Note: the PDK is modified. The flow below ran on ASAP7 with modified .lib files, in which the cells' delays, pin capacitances and power were randomly rescaled. The results are therefore not those of the original ASAP7. The other PDK files (.lef, .gds, wire RC) are unchanged.

===== src/rtl/exec_muldiv_alu.sv =====
// Execute stage: single-cycle ALU ops plus 16-iteration shift-add MUL / restoring DIV (done k+2 / k+17).
// start is ignored while busy; defining SIGNED_MULDIV_EN adds MULS/DIVS with an extra sign-fix cycle (k+18).
module exec_muldiv_alu #(
    parameter int WIDTH = 16
) (
    input  logic             clk,
    input  logic             rst,
    input  logic             start,
    input  logic [3:0]       op,
    input  logic [WIDTH-1:0] data1,
    input  logic [WIDTH-1:0] data2,
    input  logic [WIDTH-1:0] data15,
    output logic             busy,
    output logic             done,
    output logic             write_en,
    output logic [1:0]       write_dst,
    output logic [WIDTH-1:0] result1,
    output logic [WIDTH-1:0] result2,
    output logic [WIDTH-1:0] result15,
    output logic             div_by_zero
);
    localparam int CW = $clog2(WIDTH);

    localparam logic [3:0] OP_ADD  = 4'b0000;
    localparam logic [3:0] OP_SUB  = 4'b0001;
    localparam logic [3:0] OP_AND  = 4'b0010;
    localparam logic [3:0] OP_OR   = 4'b0011;
    localparam logic [3:0] OP_MUL  = 4'b0100;
    localparam logic [3:0] OP_DIV  = 4'b0101;
    localparam logic [3:0] OP_SWAP = 4'b0110;
    localparam logic [3:0] OP_ADDC = 4'b0111;
`ifdef SIGNED_MULDIV_EN
    localparam logic [3:0] OP_MULS = 4'b1100;
    localparam logic [3:0] OP_DIVS = 4'b1101;
`endif

    typedef enum logic [2:0] {
        S_IDLE,
        S_EXEC,
        S_MUL,
        S_DIV,
        S_SIGN,
        S_DONE
    } state_t;

    state_t r_state, w_state_nx;

    function automatic logic f_legal(input logic [3:0] o);
`ifdef SIGNED_MULDIV_EN
        return (o[3] == 1'b0) || (o == OP_MULS) || (o == OP_DIVS);
`else
        return o[3] == 1'b0;
`endif
    endfunction

    function automatic logic f_is_mul(input logic [3:0] o);
`ifdef SIGNED_MULDIV_EN
        return (o == OP_MUL) || (o == OP_MULS);
`else
        return o == OP_MUL;
`endif
    endfunction

    function automatic logic f_is_div(input logic [3:0] o);
`ifdef SIGNED_MULDIV_EN
        return (o == OP_DIV) || (o == OP_DIVS);
`else
        return o == OP_DIV;
`endif
    endfunction

    function automatic logic f_is_signed(input logic [3:0] o);
`ifdef SIGNED_MULDIV_EN
        return (o == OP_MULS) || (o == OP_DIVS);
`else
        return (o == 4'b1111) && (o != 4'b1111);
`endif
    endfunction

    logic [3:0]       r_op;
    logic [WIDTH-1:0] r_a, r_b;
    logic             r_cin;
    logic [WIDTH-1:0] r_hi, r_lo, r_m;
    logic [CW-1:0]    r_cnt;
    logic [WIDTH-1:0] r_res1, r_res2, r_res15;
    logic [1:0]       r_wdst;
    logic             r_dbz;

    logic             w_accept, w_last;
    logic [WIDTH:0]   w_mul_sum;
    logic [WIDTH-1:0] w_mul_hi, w_mul_lo;
    logic [WIDTH+1:0] w_div_trial;
    logic [WIDTH-1:0] w_div_hi, w_div_lo;
    logic [WIDTH:0]   w_addc;
    logic [WIDTH-1:0] w_alu1, w_alu2, w_alu15;
    logic [1:0]       w_alu_wd;
    logic             w_alu_dbz;

    assign w_accept = start && ((r_state == S_IDLE) || (r_state == S_DONE));
    assign w_last   = (r_cnt == CW'(WIDTH - 1));

    // {hi,lo} is the running product with the multiplier shifting out of lo;
    // for divide, hi is the partial remainder and quotient bits shift into lo.
    always_comb begin
        w_mul_sum   = {1'b0, r_hi} + (r_lo[0] ? {1'b0, r_m} : '0);
        w_mul_hi    = w_mul_sum[WIDTH:1];
        w_mul_lo    = {w_mul_sum[0], r_lo[WIDTH-1:1]};
        w_div_trial = {1'b0, r_hi, r_lo[WIDTH-1]} - {2'b00, r_m};
        if (!w_div_trial[WIDTH+1]) begin
            w_div_hi = w_div_trial[WIDTH-1:0];
            w_div_lo = {r_lo[WIDTH-2:0], 1'b1};
        end else begin
            w_div_hi = {r_hi[WIDTH-2:0], r_lo[WIDTH-1]};
            w_div_lo = {r_lo[WIDTH-2:0], 1'b0};
        end
    end

    always_comb begin
        w_addc    = {1'b0, r_a} + {1'b0, r_b} + {{WIDTH{1'b0}}, r_cin};
        w_alu1    = '0;
        w_alu2    = '0;
        w_alu15   = '0;
        w_alu_wd  = 2'b00;
        w_alu_dbz = 1'b0;
        case (r_op)
            OP_ADD:  w_alu1 = r_a + r_b;
            OP_SUB:  w_alu1 = r_a - r_b;
            OP_AND:  w_alu1 = r_a & r_b;
            OP_OR:   w_alu1 = r_a | r_b;
            OP_SWAP: begin
                w_alu1   = r_b;
                w_alu2   = r_a;
                w_alu_wd = 2'b01;
            end
            OP_ADDC: begin
                w_alu1   = w_addc[WIDTH-1:0];
                w_alu15  = {{(WIDTH-1){1'b0}}, w_addc[WIDTH]};
                w_alu_wd = 2'b10;
            end
`ifdef SIGNED_MULDIV_EN
            OP_DIV, OP_DIVS: begin
`else
            OP_DIV: begin
`endif
                // only reaches EXEC with a zero divisor
                w_alu1    = '1;
                w_alu15   = r_a;
                w_alu_wd  = 2'b10;
                w_alu_dbz = 1'b1;
            end
            default: ;
        endcase
    end

`ifdef SIGNED_MULDIV_EN
    logic [2*WIDTH-1:0] w_prod_fix;
    logic [WIDTH-1:0]   w_sgn1, w_sgn15;
    logic               w_neg;

    always_comb begin
        w_neg      = r_a[WIDTH-1] ^ r_b[WIDTH-1];
        w_prod_fix = w_neg ? -{r_hi, r_lo} : {r_hi, r_lo};
        if (r_op == OP_MULS) begin
            w_sgn1  = w_prod_fix[WIDTH-1:0];
            w_sgn15 = w_prod_fix[2*WIDTH-1:WIDTH];
        end else begin
            w_sgn1  = w_neg ? -r_lo : r_lo;
            w_sgn15 = r_a[WIDTH-1] ? -r_hi : r_hi;
        end
    end
`endif

    always_ff @(posedge clk or negedge rst) begin
        if (!rst) r_state <= S_IDLE;
        else      r_state <= w_state_nx;
    end

    always_comb begin
        w_state_nx = r_state;
        case (r_state)
            S_IDLE, S_DONE: begin
                if (w_accept) begin
                    if (f_is_mul(op))                             w_state_nx = S_MUL;
                    else if (f_is_div(op) && (data2 != '0))       w_state_nx = S_DIV;
                    else                                          w_state_nx = S_EXEC;
                end else begin
                    w_state_nx = S_IDLE;
                end
            end
            S_EXEC:       w_state_nx = S_DONE;
            S_MUL, S_DIV: if (w_last) w_state_nx = f_is_signed(r_op) ? S_SIGN : S_DONE;
            S_SIGN:       w_state_nx = S_DONE;
            default:      w_state_nx = S_IDLE;
        endcase
    end

    always_ff @(posedge clk or negedge rst) begin
        if (!rst) begin
            r_op    <= '0;
            r_a     <= '0;
            r_b     <= '0;
            r_cin   <= 1'b0;
            r_hi    <= '0;
            r_lo    <= '0;
            r_m     <= '0;
            r_cnt   <= '0;
            r_res1  <= '0;
            r_res2  <= '0;
            r_res15 <= '0;
            r_wdst  <= 2'b00;
            r_dbz   <= 1'b0;
        end else if (w_accept) begin
            r_op  <= op;
            r_a   <= data1;
            r_b   <= data2;
            r_cin <= data15[0];
            r_hi  <= '0;
            r_cnt <= '0;
            r_dbz <= 1'b0;
            // signed ops iterate on magnitudes; the sign is restored afterwards
            r_lo  <= (f_is_signed(op) && data1[WIDTH-1]) ? -data1 : data1;
            r_m   <= (f_is_signed(op) && data2[WIDTH-1]) ? -data2 : data2;
        end else begin
            case (r_state)
                S_EXEC: begin
                    r_res1  <= w_alu1;
                    r_res2  <= w_alu2;
                    r_res15 <= w_alu15;
                    r_wdst  <= w_alu_wd;
                    r_dbz   <= w_alu_dbz;
                end
                S_MUL: begin
                    r_hi  <= w_mul_hi;
                    r_lo  <= w_mul_lo;
                    r_cnt <= r_cnt + 1'b1;
                    if (w_last) begin
                        r_res1  <= w_mul_lo;
                        r_res2  <= '0;
                        r_res15 <= w_mul_hi;
                        r_wdst  <= 2'b10;
                    end
                end
                S_DIV: begin
                    r_hi  <= w_div_hi;
                    r_lo  <= w_div_lo;
                    r_cnt <= r_cnt + 1'b1;
                    if (w_last) begin
                        r_res1  <= w_div_lo;
                        r_res2  <= '0;
                        r_res15 <= w_div_hi;
                        r_wdst  <= 2'b10;
                    end
                end
`ifdef SIGNED_MULDIV_EN
                S_SIGN: begin
                    r_res1  <= w_sgn1;
                    r_res15 <= w_sgn15;
                end
`endif
                default: ;
            endcase
        end
    end

    assign busy        = (r_state == S_EXEC) || (r_state == S_MUL) ||
                         (r_state == S_DIV)  || (r_state == S_SIGN);
    assign done        = (r_state == S_DONE);
    assign write_en    = done && f_legal(r_op);
    assign write_dst   = r_wdst;
    assign result1     = r_res1;
    assign result2     = r_res2;
    assign result15    = r_res15;
    assign div_by_zero = r_dbz;
endmodule


===== config.mk =====
export PLATFORM = asap7
export DESIGN_NAME = exec_muldiv_alu
export DESIGN_NICKNAME = d
export VERILOG_FILES = /design/src/rtl/exec_muldiv_alu.sv
export SDC_FILE = /design/constraint.sdc
export NUM_CORES = 1
export LEC_CHECK = 0
export BC_NLDM_LIB_FILES = /design/modified/asap7sc7p5t_AO_RVT_FF_nldm_211120.lib /design/modified/asap7sc7p5t_INVBUF_RVT_FF_nldm_220122.lib /design/modified/asap7sc7p5t_OA_RVT_FF_nldm_211120.lib /design/modified/asap7sc7p5t_SIMPLE_RVT_FF_nldm_211120.lib /design/modified/asap7sc7p5t_SEQ_RVT_FF_nldm_220123.lib
export BUFFER_PORTS_ARGS = -buffer_cell BUFx2_ASAP7_75t_R
export CAP_MARGIN = 5
export CORE_MARGIN = 1
export CORE_UTILIZATION = 55
export CORNER = BC
export CTS_CLUSTER_DIAMETER = 15
export DETAILED_ROUTE_END_ITERATION = 7
export GPL_ROUTABILITY_DRIVEN = 0
export PLACE_DENSITY = 0.82
export SLEW_MARGIN = 10
export SYNTH_ARGS = -nofsm -noshare
export SYNTH_HDL_FRONTEND = slang
export SYNTH_SLANG_ARGS = --single-unit

===== constraint.sdc =====
# times in ps, capacitances in fF
create_clock -name clk -period 750 [get_ports clk]
set_input_delay 112.5 -clock clk [delete_from_list [all_inputs] [get_ports clk]]
set_output_delay 112.5 -clock clk [all_outputs]
set_load 5 [all_outputs]

===== asap7_excerpts/config.mk =====
# Some lines of asap7/config.mk
# The design's config.mk overrides what is set with ?=.
export DONT_USE_CELLS          = *x1p*_ASAP7* *xp*_ASAP7*
export DONT_USE_CELLS          += SDF* ICG*
export PLACE_DENSITY ?= 0.60
export MIN_ROUTING_LAYER       ?= M2
export MIN_CLK_ROUTING_LAYER   ?= M4
export MAX_ROUTING_LAYER       ?= M7

===== asap7_excerpts/tech.lef =====
# Some lines of asap7/lef/asap7_tech_1x_201209.lef
LAYER M1
  TYPE ROUTING ;
  DIRECTION VERTICAL ;
  PITCH 0.036 ;
  WIDTH 0.018 ;
END M1
LAYER M2
  TYPE ROUTING ;
  DIRECTION HORIZONTAL ;
  WIDTH 0.018 ;
  PITCH 0.045 0.036 ;
END M2
LAYER M3
  TYPE ROUTING ;
  DIRECTION VERTICAL ;
  PITCH 0.036 ;
  WIDTH 0.018 ;
END M3
LAYER M4
  TYPE ROUTING ;
  DIRECTION HORIZONTAL ;
  PITCH 0.048 ;
  WIDTH 0.024 ;
END M4
LAYER M5
  TYPE ROUTING ;
  DIRECTION VERTICAL ;
  PITCH 0.048 ;
  WIDTH 0.024 ;
END M5
LAYER M6
  TYPE ROUTING ;
  DIRECTION HORIZONTAL ;
  PITCH 0.064 ;
  WIDTH 0.032 ;
END M6
LAYER M7
  TYPE ROUTING ;
  DIRECTION VERTICAL ;
  PITCH 0.064 ;
  WIDTH 0.032 ;
  TYPE ROUTING ;
  DIRECTION VERTICAL ;
END M7
# Some lines of asap7/lef/asap7sc7p5t_28_R_1x_220121a.lef
SITE asap7sc7p5t
  CLASS CORE ;
  SIZE 0.054 BY 0.270 ;
END asap7sc7p5t

===== asap7_excerpts/setRC.tcl =====
# Some lines of asap7/setRC.tcl
# kohm/um and fF/um, for estimates until the routed wires are extracted.
set_layer_rc -layer M2 -resistance 4.62311E-02 -capacitance 1.84542E-01
set_layer_rc -layer M3 -resistance 3.63251E-02 -capacitance 1.53955E-01
set_layer_rc -layer M4 -resistance 2.03083E-02 -capacitance 1.89434E-01
set_layer_rc -layer M5 -resistance 1.93005E-02 -capacitance 1.71593E-01
set_layer_rc -layer M6 -resistance 1.18619E-02 -capacitance 1.76146E-01
set_layer_rc -layer M7 -resistance 1.25311E-02 -capacitance 1.47030E-01
set_wire_rc -signal -resistance 3.23151E-02 -capacitance 1.73323E-01
set_wire_rc -clock -resistance 5.13971E-02 -capacitance 1.44549E-01

===== asap7_excerpts/modified/cells.lib =====
/* modified .lib (not the original values) */
/* An excerpt, not the whole library; the values are the modified ones that the flow read. It holds,
   for a selection of cell families, the type with the most total area after synthesis (run 1). It
   also covers part of the worst setup path after synthesis (run 1). Delay tables are given for some
   arcs of that path, cut to the rows and columns near its slews and loads. Where several tables fit
   an arc's edges, the slowest sets its delay; tables that set no delay on this path are left out.
   Further tables are examples, with their first few index points only. All files have the units and
   conditions of the first. Everything else is left out. */
/* /design/modified/asap7sc7p5t_AO_RVT_FF_nldm_211120.lib (modified) */
library (asap7sc7p5t_AO_RVT_FF_nldm_211120) {
  delay_model : table_lookup;
  capacitive_load_unit (1,ff);
  leakage_power_unit : "1pW";
  time_unit : "1ps";
  voltage_unit : "1V";
  nom_voltage : 0.77;
  lu_table_template (delay_template_7x7_x1) {
    variable_1 : input_net_transition;
    variable_2 : total_output_net_capacitance;
  }
  power_lut_template (power_template_7x7_x1) {
    variable_1 : input_transition_time;
    variable_2 : total_output_net_capacitance;
  }
  cell (AO21x1_ASAP7_75t_R) {
    area : 0.08748;
    leakage_power () {
      value : 86.936;
    }
    pin (Y) {
      direction : output;
      function : "(A1 * A2) + (B)";
      timing () {
        related_pin : "A1";
        timing_sense : positive_unate;
        timing_type : combinational;
        cell_fall (delay_template_7x7_x1) {
          index_1 ("20, 40");
          index_2 ("1.44, 2.88, 5.76");
          values ( \
            "33.3224, 39.3944, 50.4893", \
            "40.135, 46.3813, 57.6547" \
          );
        }
      }
      internal_power () {
        related_pin : "B";
        when : "(!A1 * !A2)";
        rise_power (power_template_7x7_x1) {
          index_1 ("5, 10");
          index_2 ("0.72, 1.44, 2.88");
          values ( \
            "0.0996504, 0.104338, 0.108404", \
            "0.0948656, 0.0987232, 0.102931" \
          );
        }
      }
    }
    pin (A1) {
      direction : input;
      capacitance : 0.558007;
    }
    pin (A2) {
      direction : input;
      capacitance : 0.570756;
    }
    pin (B) {
      direction : input;
      capacitance : 0.571017;
    }
  }
}
/* /design/modified/asap7sc7p5t_INVBUF_RVT_FF_nldm_220122.lib (modified) */
library (asap7sc7p5t_INVBUF_RVT_FF_nldm_211120) {
  lu_table_template (delay_template_7x7_x1) {
    variable_1 : input_net_transition;
    variable_2 : total_output_net_capacitance;
  }
  cell (BUFx2_ASAP7_75t_R) {
    area : 0.0729;
    leakage_power () {
      value : 61.7548;
    }
    pin (Y) {
      direction : output;
      function : "A";
      timing () {
        related_pin : "A";
        timing_sense : positive_unate;
        timing_type : combinational;
        cell_rise (delay_template_7x7_x1) {
          index_1 ("5, 10, 20");
          index_2 ("1.44, 2.88");
          values ( \
            "12.9613, 15.2973", \
            "14.5188, 16.8487", \
            "17.2788, 19.5942" \
          );
        }
      }
    }
    pin (A) {
      direction : input;
      capacitance : 0.473174;
    }
  }
  cell (INVx1_ASAP7_75t_R) {
    area : 0.04374;
    leakage_power () {
      value : 20.5482;
    }
    pin (Y) {
      direction : output;
      function : "!A";
      timing () {
        related_pin : "A";
        timing_sense : negative_unate;
        timing_type : combinational;
        cell_fall (delay_template_7x7_x1) {
          index_1 ("40, 80");
          index_2 ("1.44, 2.88");
          values ( \
            "22.9094, 32.902", \
            "29.084, 42.277" \
          );
        }
      }
    }
    pin (A) {
      direction : input;
      capacitance : 0.526461;
    }
  }
}
/* /design/modified/asap7sc7p5t_OA_RVT_FF_nldm_211120.lib (modified) */
library (asap7sc7p5t_OA_RVT_FF_nldm_211120) {
  lu_table_template (delay_template_7x7_x1) {
    variable_1 : input_net_transition;
    variable_2 : total_output_net_capacitance;
  }
  cell (OA21x2_ASAP7_75t_R) {
    area : 0.10206;
    leakage_power () {
      value : 111.289;
    }
    pin (Y) {
      direction : output;
      function : "(A1 * B) + (A2 * B)";
      timing () {
        related_pin : "B";
        timing_sense : positive_unate;
        timing_type : combinational;
        when : "(A1 * A2)";
        cell_fall (delay_template_7x7_x1) {
          index_1 ("5, 10, 20");
          index_2 ("1.44, 2.88, 5.76");
          values ( \
            "15.2106, 17.753, 22.2047", \
            "17.2449, 19.7558, 24.2122", \
            "20.9751, 23.5315, 28.0061" \
          );
        }
      }
    }
    pin (A1) {
      direction : input;
      capacitance : 0.575072;
    }
    pin (A2) {
      direction : input;
      capacitance : 0.603096;
    }
    pin (B) {
      direction : input;
      capacitance : 0.591779;
    }
  }
}
/* /design/modified/asap7sc7p5t_SIMPLE_RVT_FF_nldm_211120.lib (modified) */
library (asap7sc7p5t_SIMPLE_RVT_FF_nldm_250407) {
  lu_table_template (delay_template_7x7) {
    variable_1 : input_net_transition;
    variable_2 : total_output_net_capacitance;
  }
  power_lut_template (power_template_7x7) {
    variable_1 : input_transition_time;
    variable_2 : total_output_net_capacitance;
  }
  cell (AND2x2_ASAP7_75t_R) {
    area : 0.08748;
    cell_leakage_power : 99.6146;
    leakage_power () {
      value : 99.6146;
    }
    pin (Y) {
      direction : output;
      function : "(A * B)";
    }
    pin (A) {
      direction : input;
      capacitance : 0.542906;
    }
    pin (B) {
      direction : input;
      capacitance : 0.553931;
    }
  }
  cell (AND3x1_ASAP7_75t_R) {
    area : 0.08748;
    pin (Y) {
      direction : output;
      function : "(A * B * C)";
      timing () {
        related_pin : "C";
        timing_sense : positive_unate;
        timing_type : combinational;
        cell_rise (delay_template_7x7) {
          index_1 ("5, 10, 20");
          index_2 ("0.72, 1.44");
          values ( \
            "23.9882, 27.6352", \
            "24.9256, 28.566", \
            "26.6036, 30.2562" \
          );
        }
      }
    }
    pin (A) {
      direction : input;
      capacitance : 0.627189;
    }
    pin (B) {
      direction : input;
      capacitance : 0.587949;
    }
    pin (C) {
      direction : input;
      capacitance : 0.6196;
    }
  }
  cell (FAx1_ASAP7_75t_R) {
    area : 0.20412;
    pin (CON) {
      direction : output;
      function : "(!A * !B) + (!A * !CI) + (!B * !CI)";
      timing () {
        related_pin : "B";
        timing_sense : negative_unate;
        timing_type : combinational;
        when : "(!A * CI)";
        cell_rise (delay_template_7x7) {
          index_1 ("5, 10, 20");
          index_2 ("0.72, 1.44, 2.88");
          values ( \
            "20.3672, 25.5928, 35.7642", \
            "22.1881, 27.4819, 37.7308", \
            "26.2003, 31.4931, 41.8156" \
          );
        }
      }
    }
    pin (SN) {
      direction : output;
      function : "(A * B * !CI) + (A * !B * CI) + (!A * B * CI) + (!A * !B * !CI)";
    }
    pin (A) {
      direction : input;
      capacitance : 1.55289;
    }
    pin (B) {
      direction : input;
      capacitance : 1.7039;
    }
    pin (CI) {
      direction : input;
      capacitance : 1.25498;
    }
  }
  cell (MAJx2_ASAP7_75t_R) {
    area : 0.13122;
    cell_leakage_power : 75.4583;
    leakage_power () {
      value : 75.4583;
    }
    pin (Y) {
      direction : output;
      function : "(A * B) + (A * C) + (B * C)";
    }
    pin (A) {
      direction : input;
      capacitance : 0.501668;
    }
    pin (B) {
      direction : input;
      capacitance : 0.950532;
    }
    pin (C) {
      direction : input;
      capacitance : 0.818566;
    }
  }
  cell (NAND2x1_ASAP7_75t_R) {
    area : 0.08748;
    cell_leakage_power : 45.2741;
    leakage_power () {
      value : 45.2741;
    }
    pin (Y) {
      direction : output;
      function : "(!A) + (!B)";
      timing () {
        related_pin : "A";
        timing_sense : negative_unate;
        timing_type : combinational;
        cell_rise (delay_template_7x7) {
          index_1 ("5, 10");
          index_2 ("0.72, 1.44");
          values ( \
            "13.6487, 17.1727", \
            "16.5334, 20.0784" \
          );
        }
      }
    }
    pin (A) {
      direction : input;
      capacitance : 1.06819;
    }
    pin (B) {
      direction : input;
      capacitance : 1.06974;
    }
  }
  cell (NOR2x1_ASAP7_75t_R) {
    area : 0.08748;
    cell_leakage_power : 32.111;
    leakage_power () {
      value : 32.111;
    }
    pin (Y) {
      direction : output;
      function : "(!A * !B)";
      timing () {
        related_pin : "A";
        timing_sense : negative_unate;
        timing_type : combinational;
        cell_rise (delay_template_7x7) {
          index_1 ("5, 10, 20");
          index_2 ("0.72, 1.44");
          values ( \
            "10.5026, 13.4267", \
            "12.3891, 15.4065", \
            "14.8195, 18.4171" \
          );
        }
      }
    }
    pin (A) {
      direction : input;
      capacitance : 1.07855;
    }
    pin (B) {
      direction : input;
      capacitance : 1.09315;
    }
  }
  cell (OR3x1_ASAP7_75t_R) {
    area : 0.08748;
    cell_leakage_power : 71.3506;
    leakage_power () {
      value : 71.3506;
    }
    pin (Y) {
      direction : output;
      function : "(A) + (B) + (C)";
      timing () {
        related_pin : "C";
        timing_sense : positive_unate;
        timing_type : combinational;
        cell_rise (delay_template_7x7) {
          index_1 ("5, 10, 20");
          index_2 ("0.72, 1.44");
          values ( \
            "17.6554, 21.0879", \
            "20.1063, 23.5203", \
            "23.8777, 27.3396" \
          );
        }
      }
    }
    pin (A) {
      direction : input;
      capacitance : 0.47066;
    }
    pin (B) {
      direction : input;
      capacitance : 0.441495;
    }
    pin (C) {
      direction : input;
      capacitance : 0.465313;
    }
  }
  cell (TIEHIx1_ASAP7_75t_R) {
    area : 0.04374;
    cell_leakage_power : 0.994573;
    leakage_power () {
      value : 0.994573;
    }
    pin (H) {
      direction : output;
      function : "1";
    }
  }
  cell (XNOR2x2_ASAP7_75t_R) {
    area : 0.16038;
    cell_leakage_power : 126.579;
    leakage_power () {
      value : 126.579;
    }
    pin (Y) {
      direction : output;
      function : "(A * B) + (!A * !B)";
      timing () {
        related_pin : "B";
        timing_sense : non_unate;
        timing_type : combinational;
        cell_rise (delay_template_7x7) {
          index_1 ("20, 40, 80");
          index_2 ("1.44, 2.88");
          values ( \
            "35.842, 39.1711", \
            "41.1365, 44.469", \
            "48.7822, 52.1319" \
          );
        }
      }
      internal_power () {
        related_pin : "B";
        rise_power (power_template_7x7) {
          index_1 ("5, 10, 20");
          index_2 ("1.44, 2.88, 5.76");
          values ( \
            "1.17876, 1.19736, 1.21315", \
            "1.1675, 1.18499, 1.20174", \
            "1.16067, 1.17851, 1.19542" \
          );
        }
      }
    }
    pin (A) {
      direction : input;
      capacitance : 0.746746;
    }
    pin (B) {
      direction : input;
      capacitance : 0.699895;
    }
  }
}
/* /design/modified/asap7sc7p5t_SEQ_RVT_FF_nldm_220123.lib (modified) */
library (asap7sc7p5t_SEQ_RVT_FF_nldm_220123) {
  lu_table_template (delay_template_7x7) {
    variable_1 : input_net_transition;
    variable_2 : total_output_net_capacitance;
  }
  power_lut_template (passive_power_template_7x1) {
    variable_1 : input_transition_time;
  }
  cell (DFFASRHQNx1_ASAP7_75t_R) {
    area : 0.37908;
    leakage_power () {
      value : 146.817;
    }
    pin (QN) {
      direction : output;
      function : "IQN";
      timing () {
        related_pin : "CLK";
        timing_sense : non_unate;
        timing_type : rising_edge;
        cell_fall (delay_template_7x7) {
          index_1 ("5, 10");
          index_2 ("2.88, 5.76, 11.52");
          values ( \
            "78.5511, 94.735, 120.835", \
            "81.1348, 97.3138, 123.413" \
          );
        }
      }
    }
    pin (CLK) {
      direction : input;
      capacitance : 0.447805;
      internal_power () {
        when : "(!D * !RESETN * !SETN * !QN)";
        rise_power (passive_power_template_7x1) {
          index_1 ("5, 10, 20");
          values ( \
            "0.270945, 0.267025, 0.263227" \
          );
        }
      }
    }
    pin (D) {
      direction : input;
      capacitance : 0.554852;
    }
    pin (RESETN) {
      direction : input;
      capacitance : 0.714589;
    }
    pin (SETN) {
      direction : input;
      capacitance : 1.03637;
    }
    ff (IQN,IQNN) {
      clear : "!SETN";
      clocked_on : "CLK";
      next_state : "!D";
      preset : "!RESETN";
    }
  }
}

Results with the modified .lib:
# Use of the excerpt's cells after synthesis (run 1)
# synth_cell_usage
lib_cell	count	area_um2
DFFASRHQNx1	127	48.143
XNOR2x2	82	13.151
AO21x1	108	9.448
BUFx2	117	8.529
AND2x2	85	7.436
OA21x2	71	7.246
NAND2x1	69	6.036
INVx1	135	5.905
OR3x1	61	5.336
MAJx2	32	4.199
NOR2x1	45	3.937
AND3x1	42	3.674
FAx1	8	1.633
TIEHIx1	1	0.044
types not in the excerpt (37)	405	52.969
all cells	1388	177.686

# Cell delays on the worst setup path before layout (run 1)
# No wires, ideal clock.
# synth_launch
kind	register to register
launch_clk_at_ps	0.0
# synth_arcs
lib_cell	pins	edges	input_slew_ps	fanout	load_cap_fF	arc_delay_ps	t_out_ps
DFFASRHQNx1	CLK to QN	rise to fall	0.0	5	2.90	76.1	76.1
BUFx2	A to Y	fall to fall	45.3	10	6.20	30.9	107.0
BUFx2	A to Y	fall to fall	19.5	10	8.13	27.1	134.2
BUFx2	A to Y	fall to fall	23.3	10	6.14	25.7	159.9
BUFx2	A to Y	fall to fall	18.7	10	7.00	25.5	185.4
OR2x2	A to Y	fall to fall	20.6	1	0.47	30.0	215.3
BUFx2	A to Y	fall to fall	9.4	1	1.70	15.4	230.7
FAx1	B to CON	fall to rise	7.7	2	1.23	25.1	255.8
INVx1	A to Y	rise to fall	54.6	4	2.07	30.0	285.8
AO21x1	A2 to Y	fall to fall	38.1	1	0.48	32.1	317.9
AO221x1	C to Y	fall to fall	11.0	3	2.51	44.9	362.8
AO21x1	A1 to Y	fall to fall	29.0	5	3.24	44.0	406.8
AO32x1	A1 to Y	fall to fall	30.9	1	0.40	37.0	443.8
OR5x1	E to Y	fall to fall	11.6	2	1.69	59.4	503.2
AO31x2	A1 to Y	fall to fall	26.9	3	2.19	29.1	532.3
OA21x2	B to Y	fall to fall	14.4	1	1.12	18.3	550.6
AOI21x1	B to Y	fall to rise	9.1	1	1.25	16.3	567.0
FAx1	CI to CON	rise to fall	22.6	1	0.63	21.0	588.0
XNOR2x2	B to Y	fall to rise	31.9	2	1.74	39.7	627.7
OR3x1	C to Y	rise to rise	15.5	1	0.62	21.7	649.4
AND3x1	C to Y	rise to rise	10.8	2	1.03	26.7	676.0
AO21x1	B to Y	rise to rise	15.6	1	0.41	19.4	695.4
OR2x2	B to Y	rise to rise	11.0	1	0.47	22.3	717.7
BUFx2	A to Y	rise to rise	8.5	1	0.55	12.6	730.3
# synth_path_end
arrival_time_ps	730.3
required_time_ps	725.6
path_slack_ps	-4.7

Results with the modified .lib:
==> impl_metrics.py, run 1 <==
metrics = {
    "outcome": {
        "status": "finished, final reports clean",
    },
    "floorplanning": {
        "ios": 109,
        "rows": 66,
        "die_y_um": 20.0,
        "initial_core_util_pct": 55.6,
        "core_um2": 319,
        "die_x_um": 20.0,
        "die-area_um2": 399,
    },
    "setup_path": {
        "crit_chain": "OR3x1, FAx1, INVx1, AO21x1, AO221x1, AO21x2, AO32x1, OR5x1, AO31x2, OA21x2, AOI21x1, FAx1, XNOR2x2, OR3x1, AND3x1, OR3x1, OA22x2",
        "r2r-end": "result15[14]$_DFFE_PN0P_",
        "required_ps": 801,
        "critPathTopFamily": "compound AO/OA/AOI/OAI gates",
        "worst-setup-path-type": "register to register",
        "worstReg2RegStart": "r_hi[0]$_DFFE_PN0P_",
        "start_kind": "register",
        "cp-end-kind": "register",
        "cp_max_fo": 5,
        "cp_slowest_cell": "DFFASRHQNx1",
        "r2r_cells": 17,
        "arrival_ps": 748,
        "critical_path.most_common_cell": "OR3x1",
        "cpPeakStageDelay_ps": 87,
        "critPathBufInv": 1,
        "rrSetupSlack_ps": 53,
    },
    "timing": {
        "fin_worst_skew_ps": 4.51,
        "slew_headroom_pct": 34.6,
        "fin_hold_ws_ps": 51.0,
        "hold_viol": 0,
        "worstMarginPinSlew_ps": 209,
        "drv_slew": 0,
        "rsz0062_at_grt": "false",
        "min_period_over_period_pct": 93.0,
        "post-route-min-period_ps": 697,
        "final.setup.tns_ps": 0,
        "report.final.setup_viol": 0,
        "max_freq_mhz": 1430,
    },
    "clocking": {
        "cts_resized": 0,
        "cts_num_sinks": 127,
        "ctsHoldBuffers": 0,
        "cts-root-buf": "BUFx4",
        "htreeDepth": 4,
        "clock_path_buffers": 2,
        "cts.reportedPaths.clkPinSlew_ps": 13,
        "cts_buffers": 17,
        "cts_setup_buffers": 0,
        "cts_tree": "done",
        "clk_latency_ps": 62,
    },
    "logic_synthesis": {
        "synth_seq_cells": 127,
        "ys_warn_count": 1,
        "synth_ff_type": "DFFASRHQNx1",
        "async_flop_share_pct": 100,
        "syn_inst": 1388,
        "synth.distinct_cells": 51,
        "ys_top_cells_by_area": "DFFASRHQNx1 (27%), XNOR2x2 (7.4%), AO21x1 (5.3%)",
        "netlist.top_cell.by_area": "DFFASRHQNx1",
        "synth_top_area_share_pct": 27.1,
        "ys_seq_area_share_pct": 27.1,
        "syn_avg_cell_area_um2": 0.128,
        "syn_area_um2": 178,
    },
    "place": {
        "place_inst": 1645,
        "dp_hpwl_mm": 3.31,
        "numPortBuffers": 93,
    },
    "layout": {
        "antenna_cells": 0,
        "drive_above_1_share_pct": 39.5,
        "area_growth_pct": 9.40,
        "instances_no_fill": 1677,
        "fin_nets": 1595,
        "utilization_pct": 60.8,
    },
    "worst_hold_path": {
        "hold_class": "input pin to async pin",
    },
    "routing": {
        "drc": 0,
        "routed_wl_mm": 4.49,
        "vias": 14400,
        "dr.pass1.iters": 4,
        "ant_nets": 0,
        "drt_iter0_drc": 383,
        "wl_per_cell_um": 2.68,
        "vias_per_cell": 8.60,
    },
    "global_route": {
        "grt_pass1_vias": 12600,
        "grt_pass1_wl_mm": 6.81,
        "grt_max_degree": 83,
        "grt.total_usage_pct": 13.4,
        "grt.overflow.total": 0,
    },
    "power": {
        "finalPower_mw": 2.67,
        "power_density_nw_per_um2": 13700,
        "vdd_drop_max_mv": 4.47,
        "p_leak_nw": 98.5,
    },
    "flow_run": {
        "cap_violations": 0,
    },
}
## through the flow
step,setup slack [ps],instance area [um^2]
after floorplan,0.00144,183
after global placement,67.9,187
after detailed placement,63.6,187
after CTS,56.5,194
after global routing,36.5,194
final,52.6,194
## worst reg2reg max path, stage delays in order (launching register included)
cell and delay [ps]:
DFFASRHQNx1 87, OR3x1 53, FAx1 36, INVx1 35, AO21x1 35, AO221x1 46
AO21x2 45, AO32x1 37, OR5x1 63, AO31x2 32, OA21x2 20, AOI21x1 18
FAx1 25, XNOR2x2 38, OR3x1 36, AND3x1 23, OR3x1 33, OA22x2 24
## report_power, final
group	leakage, nW	switching [mW]	total [mW]	internal [mW]
Sequential	11.0	0.124	0.445	0.320
Clock	3.93	0.113	0.255	0.141
Combinational	83.6	1.08	1.97	0.890
Total	98.5	1.32	2.67	1.35
## flip-flops by register name, indices dropped and copies added (netlist names), 3 cells and up
signal	flops
r_op	4
r_lo	16
r_b	12
result1	16
result15	16
r_hi	16
r_state	3
r_m	4
r_cnt	4
result2	16
r_a	16
## area by class of cell
type | instances | area (um^2)
fill | 1602 | 125
inverter | 138 | 6.08
sequential | 127 | 48.1
tap | 132 | 3.85
clock inverter | 10 | 2.13
clock buffer | 22 | 4.91
tie | 127 | 5.55
timing repair buffer | 124 | 9.55
multi-input combinational | 997 | 114
## cells by family (layout without fill, tap and decap cells)
logic type               count (synthesis)  in the layout  synth area share [%]
flip-flops                             127            127                  27.1
adder cells (fa/ha/maj)                 40             40                  3.28
AND/OR/NAND/NOR                        403            403                  21.0
buffers and inverters                  263            294                  8.75
AO/OA/AOI/OAI                          448            448                  30.2
XOR/XNOR                               106            106                  9.58
other                                    1            127                0.0246
## how the worst max path moves through the flow
stage / startpoint / cells past startpoint / to / slack [ps]
floorplan: r_lo[0]$_DFFE_PN0P_ / 23 / r_hi[14]$_DFFE_PN0P_ / 0.001
global placement: r_hi[0]$_DFFE_PN0P_ / 17 / result15[14]$_DFFE_PN0P_ / 68
detailed placement: r_hi[0]$_DFFE_PN0P_ / 17 / result15[14]$_DFFE_PN0P_ / 64
CTS: r_hi[0]$_DFFE_PN0P_ / 17 / result15[14]$_DFFE_PN0P_ / 57
global route: r_hi[0]$_DFFE_PN0P_ / 17 / result15[14]$_DFFE_PN0P_ / 36
finish: r_hi[0]$_DFFE_PN0P_ / 17 / result15[14]$_DFFE_PN0P_ / 53
## layer usage
layer | global-route usage, % | share of wire, % | wire length [um] | vias to the layer above
M4 | 3.61 | 14 | 647 | 136
M6 | 0 | 0 | 0 | 0
M7 | 0 | 0 | 0 | -
M5 | 2.89 | 2.5 | 114 | 0
M2 | 30.2 | 32 | 1430 | 7905
M3 | 28.1 | 51 | 2300 | 1336
M1 | - | - | - | 5039
## Yosys cell counts (all sizes together) (26+ instances only)
master / instances
OA21: 71
OA211: 44
AND2: 86
AO21: 110
NAND2: 70
NOR2: 45
DFFASRHQN: 127
BUF: 125
XNOR2: 82
MAJ: 32
AOI21: 27
OAI21: 44
INV: 138
OA22: 26
OR3: 62
AO32: 26
AND3: 42
OR2: 41
## cells in the final DEF, fill, tap and decap left out, types with 9 or more instances in the layout
cell type and count:
BUFx2 93, MAJx2 32, AND2x2 85, NAND3x1 10, XOR2x2 23, NAND2x1 69, OR2x2 41, AND4x1 9
OAI22x1 9, TIEHIx1 127, AO32x1 25, OA22x2 26, AND3x1 42, AO221x1 20, INVx1 135, AO21x1 107
AOI22x1 18, NOR2x1 44, OA222x2 9, BUFx10 16, OAI21x1 44, AOI21x1 27, OA21x2 71, OR3x1 61
OR4x1 20, BUFx3 30, XNOR2x2 82, DFFASRHQNx1 127, OA211x2 44
Power figures use the tool's default switching activity.
==> run 2, diff against run 1 <==
--- a/config.mk
+++ b/config.mk
@@ -5,6 +5,7 @@
 export SDC_FILE = /design/constraint.sdc
 export NUM_CORES = 1
 export LEC_CHECK = 0
+export ABC_AREA = 1
 export BC_NLDM_LIB_FILES = /design/modified/asap7sc7p5t_AO_RVT_FF_nldm_211120.lib /design/modified/asap7sc7p5t_INVBUF_RVT_FF_nldm_220122.lib /design/modified/asap7sc7p5t_OA_RVT_FF_nldm_211120.lib /design/modified/asap7sc7p5t_SIMPLE_RVT_FF_nldm_211120.lib /design/modified/asap7sc7p5t_SEQ_RVT_FF_nldm_220123.lib
 export BUFFER_PORTS_ARGS = -buffer_cell BUFx2_ASAP7_75t_R
 export CAP_MARGIN = 5
Results with the modified .lib:
==> impl_metrics.py, run 2 <==
metrics = {
    "outcome": {
        "status": "finished, final reports clean",
    },
    "logic_synthesis": {
        "synth.distinct_cells": 43,
        "synth_common_cells": "INVx1 (267), AO21x1 (178), NOR2x1 (137)",
        "synth_ff_type": "DFFASRHQNx1",
        "netlist.top_cell.by_area": "DFFASRHQNx1",
        "ys_top_cells_by_area": "DFFASRHQNx1 (28%), AO21x1 (9.0%), OAI21x1 (8.8%)",
        "synth_seq_cells": 127,
        "syn_area_um2": 172,
        "syn_avg_cell_area_um2": 0.116,
        "synth.most_common_cell": "INVx1",
        "synth_top_area_share_pct": 27.9,
        "ys_seq_area_share_pct": 27.9,
        "syn_inst": 1491,
        "ys_warn_count": 1,
        "async_flop_share_pct": 100,
    },
    "floorplanning": {
        "rows": 65,
        "die_x_um": 19.7,
        "initial_core_util_pct": 55.6,
        "die-area_um2": 388,
        "ios": 109,
        "core_um2": 310,
        "die_y_um": 19.7,
    },
    "power": {
        "seqPwrFrac_pct": 16.7,
        "power_density_nw_per_um2": 12900,
        "finalPower_mw": 2.46,
        "p_clk_share_pct": 10.5,
        "p_leak_nw": 93.5,
        "vdd_drop_max_mv": 3.90,
        "swShare_pct": 54.5,
        "power.net_switching_mw": 1.34,
        "power_frac_comb_pct": 72.8,
        "p_int_mw": 1.12,
    },
    "clocking": {
        "cts_setup_buffers": 0,
        "cts.reportedPaths.clkPinSlew_ps": 13,
        "cts_buffers": 17,
        "cts_tree": "done",
        "cts_num_sinks": 127,
        "clk_latency_ps": 61,
        "ctsHoldBuffers": 0,
        "clock_path_buffers": 2,
        "htreeDepth": 4,
        "cts_resized": 0,
        "cts-root-buf": "BUFx4",
    },
    "place": {
        "dp_hpwl_mm": 3.33,
        "numPortBuffers": 93,
        "dp_slack_ps": 129,
    },
    "setup_path": {
        "timing.critical_path.to": "r_hi[12]$_DFFE_PN0P_",
        "critPathBufInv": 4,
        "worstReg2RegStart": "r_lo[15]$_DFFE_PN0P_",
        "arrival_ps": 667,
        "critical_path.most_common_cell": "OAI21x1",
        "crit_chain": "INVx1, NOR2x1, FAx1, INVx1, FAx1, AND2x2, OAI21x1, OAI21x1, AO21x1, NAND2x1, OAI21x1, AOI21x1, OAI21x1, BUFx6f, OAI21x1, INVx1, NAND2x1, NAND3x1",
        "r2r_cells": 18,
        "cpPeakStageDelay_ps": 87,
        "critPathTopFamily": "compound AO/OA/AOI/OAI gates",
        "cp_slowest_cell": "DFFASRHQNx1",
        "cp_num_cells": 18,
        "worst-setup-path-type": "register to register",
        "r2r-end": "r_hi[12]$_DFFE_PN0P_",
        "required_ps": 782,
        "crit_start": "r_lo[15]$_DFFE_PN0P_",
        "start_kind": "register",
        "cp_max_fo": 20,
        "rrSetupSlack_ps": 116,
        "cp-end-kind": "register",
    },
    "routing": {
        "ant_nets": 0,
        "drt_iter0_drc": 354,
        "drc": 0,
        "vias_per_cell": 7.81,
        "dr.pass1.iters": 4,
        "routed_wl_mm": 4.40,
        "wl_per_cell_um": 2.42,
        "vias": 14200,
    },
    "timing": {
        "fin_worst_skew_ps": 4.21,
        "hold_viol": 0,
        "post-route-min-period_ps": 634,
        "worstMarginPinSlew_ps": 264,
        "rsz0062_at_grt": "false",
        "max_freq_mhz": 1580,
        "setup_ws_ps": 116,
        "min_period_over_period_pct": 84.6,
        "slew_headroom_pct": 17.3,
        "final.setup.tns_ps": 0,
        "report.final.setup_viol": 0,
        "drv_slew": 0,
    },
    "layout": {
        "antenna_cells": 0,
        "utilization_pct": 61.6,
        "multiInputGateArea_um2": 106,
        "area_growth_pct": 10.7,
        "fill_cells": 1632,
        "fin_nets": 1736,
        "final_common_cell": "INVx1",
        "seqCellArea_um2": 48.1,
        "layout_common_cells": "INVx1 (265), AO21x1 (178), NOR2x1 (137), OAI21x1 (130)",
        "drive_above_1_share_pct": 23.7,
    },
    "global_route": {
        "grt.overflow.total": 0,
        "grt.total_usage_pct": 13.7,
        "grt_pass1_vias": 12500,
        "grt_max_degree": 89,
        "grt_pass1_wl_mm": 6.70,
    },
    "flow_run": {
        "cap_violations": 0,
    },
    "worst_hold_path": {
        "hold_class": "input pin to async pin",
    },
}
[run 2: changes by cell type in the layout (fill, tap and decap cells not counted), moves of 18 or more]
cell,before,now
MAJx2,32,8
OA211x2,44,11
OR2x2,41,5
OA22x2,26,7
AO21x1,107,178
AND3x1,42,103
INVx1,135,265
XOR2x2,23,41
XNOR2x2,82,19
OR3x1,61,2
OAI21x1,44,130
NOR2x1,44,137
[run 2: final cells by class]
type / count / share of cell area [%]
tie: 127 / 2.91
inverter: 271 / 6.30
clock buffer: 22 / 2.72
clock inverter: 9 / 0.558
multi-input combinational: 1015 / 55.7
timing repair buffer: 114 / 4.58
sequential: 127 / 25.2
tap: 130 / 1.99
[run 2: power by group through the flow]
stage / Combinational, mW / Sequential [mW] / Clock [mW]
after global routing: 1.86 / 0.417 / 0.267
after CTS: 1.77 / 0.410 / 0.258
after floorplan: 1.58 / 0.356 / 0
after global placement: 1.74 / 0.412 / 0
final: 1.79 / 0.412 / 0.258
after detailed placement: 1.76 / 0.414 / 0
[run 2: routing by layer]
metal | routed length (um) | GRT usage, % | vias to the layer above
M4 | 684 | 3.86 | 102
M3 | 2170 | 28.4 | 1275
M2 | 1440 | 32.1 | 7679
M7 | 0 | 0 | -
M6 | 3 | 0 | 0
M1 | - | - | 5116
M5 | 101 | 2.48 | 2
[run 2: worst min-delay path by stage]
stage	startpoint	to	slack, ps	cells after the start
after CTS	rst	result2[6]$_DFFE_PN0P_	59	1
after global routing	rst	result2[6]$_DFFE_PN0P_	56	1
final	rst	result2[6]$_DFFE_PN0P_	55	1
after global placement	result1[9]$_DFFE_PN0P_	result1[9]$_DFFE_PN0P_	68	1
after detailed placement	result1[9]$_DFFE_PN0P_	result1[9]$_DFFE_PN0P_	68	1
after floorplan	result1[9]$_DFFE_PN0P_	result1[9]$_DFFE_PN0P_	64	1
[run 2: logic make-up after synthesis]
kind of cell	after synthesis	synth area share, %
AOI/OAI and AO/OA	493	31.1
xor gates and xnor gates	60	5.58
adders and majority gates	16	1.56
buffers and inverters	348	10.4
DFF	127	27.9
other	1	0.0254
and+or+nand+nor	446	23.4
[run 2: through the flow]
stage | area [um^2] | hold slack (ps) | instances
after floorplan | 178 | 64.1 | 1617
after global placement | 185 | 67.6 | 1784
after detailed placement | 185 | 67.8 | 1784
after CTS | 191 | 59.1 | 1815
after global routing | 191 | 56.5 | 1815
final | 191 | 55.2 | 1815
==> run 3, diff against run 2 <==
==> constraint.sdc (replaced) <==
# times in ps, capacitances in fF
create_clock -name clk -period 580 [get_ports clk]
set_input_delay 87 -clock clk [delete_from_list [all_inputs] [get_ports clk]]
set_output_delay 87 -clock clk [all_outputs]
set_load 5 [all_outputs]
Results with the modified .lib:
==> impl_metrics.py, run 3 (synthesis gave the netlist of run 2 again) <==
metrics = {
    "outcome": {
        "status": "finished, final reports clean",
    },
    "setup_path": {
        "crit_start": "r_op[1]$_DFFE_PN0P_",
        "critPathTopFamily": "simple AND/OR/NAND/NOR gates",
        "rrSetupSlack_ps": 22,
        "r2r-end": "result1[15]$_DFFE_PN0P_",
        "cp-end-kind": "register",
        "critPathBufInv": 2,
        "crit_chain": "INVx5, NOR2x2, NAND2x2, BUFx3, OAI21x1, XOR2x2, NOR2x2, OAI21x1, NOR3x1, OAI21x1, NOR2x1, NOR2x1, OAI21x1, NOR2x1, OAI21x1, AOI21x1",
        "cp_slowest_cell": "DFFASRHQNx1",
        "worstReg2RegStart": "r_op[1]$_DFFE_PN0P_",
        "cpPeakStageDelay_ps": 93,
        "start_kind": "register",
        "worst-setup-path-type": "register to register",
        "required_ps": 617,
        "r2r_cells": 16,
        "cp_max_fo": 15,
        "arrival_ps": 595,
        "critical_path.most_common_cell": "OAI21x1",
    },
    "floorplanning": {
        "die-area_um2": 388,
        "die_x_um": 19.7,
        "initial_core_util_pct": 55.6,
        "rows": 65,
        "die_y_um": 19.7,
        "core_um2": 310,
        "ios": 109,
    },
    "timing": {
        "slew_headroom_pct": 11.0,
        "fin_worst_skew_ps": 5.06,
        "worstMarginPinSlew_ps": 285,
        "final.setup.tns_ps": 0,
        "hold_viol": 0,
        "max_freq_mhz": 1790,
        "setup_ws_ps": 22.1,
        "report.final.setup_viol": 0,
        "min_period_over_period_pct": 96.2,
        "post-route-min-period_ps": 558,
        "drv_slew": 0,
    },
    "routing": {
        "dr.pass1.iters": 4,
        "wl_m3_mm": 2.20,
        "top_layer": "M6",
        "wl_per_cell_um": 2.38,
        "routed_wl_mm": 4.40,
        "vias_per_cell": 7.67,
        "drc": 0,
        "vias": 14200,
        "ant_nets": 0,
        "drt_iter0_drc": 326,
        "m2_length_mm": 1.37,
        "m4_length_um": 731,
    },
    "global_route": {
        "grt.overflow.total": 0,
        "grt.total_usage_pct": 13.8,
        "grt_max_degree": 91,
        "grt_pass1_vias": 12600,
        "grt_pass1_wl_mm": 6.72,
    },
    "clocking": {
        "cts-root-buf": "BUFx4",
        "cts_num_sinks": 127,
        "clock_path_buffers": 2,
        "clk_latency_ps": 62,
        "cts_tree": "done",
        "htreeDepth": 4,
        "cts_buffers": 17,
        "cts.reportedPaths.clkPinSlew_ps": 11,
    },
    "layout": {
        "utilization_pct": 62.6,
        "layout_common_cells": "INVx1 (264), AO21x1 (178), NOR2x1 (137), OAI21x1 (130)",
        "area_growth_pct": 12.5,
        "fin_nets": 1771,
        "drive_above_1_share_pct": 25.3,
        "antenna_cells": 0,
        "final_common_cell": "INVx1",
        "stdcell_area_um2": 194,
    },
    "power": {
        "vdd_drop_max_mv": 4.97,
        "power_density_nw_per_um2": 16500,
        "p_leak_nw": 95.3,
    },
    "flow_run": {
        "cap_violations": 0,
    },
    "place": {
        "dp_hpwl_mm": 3.36,
        "placed_cell_area_um2": 188,
        "numPortBuffers": 93,
        "dp_slack_ps": 26.2,
    },
    "worst_hold_path": {
        "hold_class": "input pin to async pin",
    },
}
## run 3: power by group
group          internal (mW)  switching, mW  leakage (nW)  total [mW]
logic                  0.883           1.50          80.7        2.39
registers              0.395         0.0965          10.8       0.492
clock network          0.181          0.140          3.82       0.321
total                   1.46           1.74          95.3        3.20
## run 3: worst max-delay path by stage
stage                                    end  slack, ps  cells past startpoint
finish               result1[15]$_DFFE_PN0P_         22                     16
global route        result15[12]$_DFFE_PN0P_       -0.7                     19
CTS                 result15[12]$_DFFE_PN0P_         21                     19
detailed placement      r_hi[12]$_DFFE_PN0P_         26                     18
global placement    result15[12]$_DFFE_PN0P_         32                     19
floorplan               r_hi[13]$_DFFE_PN0P_         46                     18
## run 3: stage by stage
step	hold slack, ps	cells	total power [mW]
after global placement	66.9	1818	2.81
final	15.2	1851	3.20
after detailed placement	67.8	1818	2.84
after global routing	23.6	1851	3.31
after CTS	33.7	1850	3.17
after floorplan	58.6	1617	2.50
## run 3: what timing repair did
item,CTS,global route
resized for setup,0,1
hold buffers,0,0
endpoints found under the setup margin,0,3
setup buffers,0,1
## run 3: layout make-up
type	instances	area (um^2)
tie	127	5.55
fill	1637	116
tap	130	3.79
multi-input combinational	1015	106
sequential	127	48.1
inverter	271	12.0
clock buffer	23	4.99
clock inverter	9	1.27
timing repair buffer	149	11.8
## run 3: routing by layer
metal  track usage (%)  vias to the layer above
M4                4.71                      116
M5                2.45                        4
M2                31.2                     7608
M3                28.6                     1282
M1                   -                     5186
M6                   0                        0
M7                   0                        -
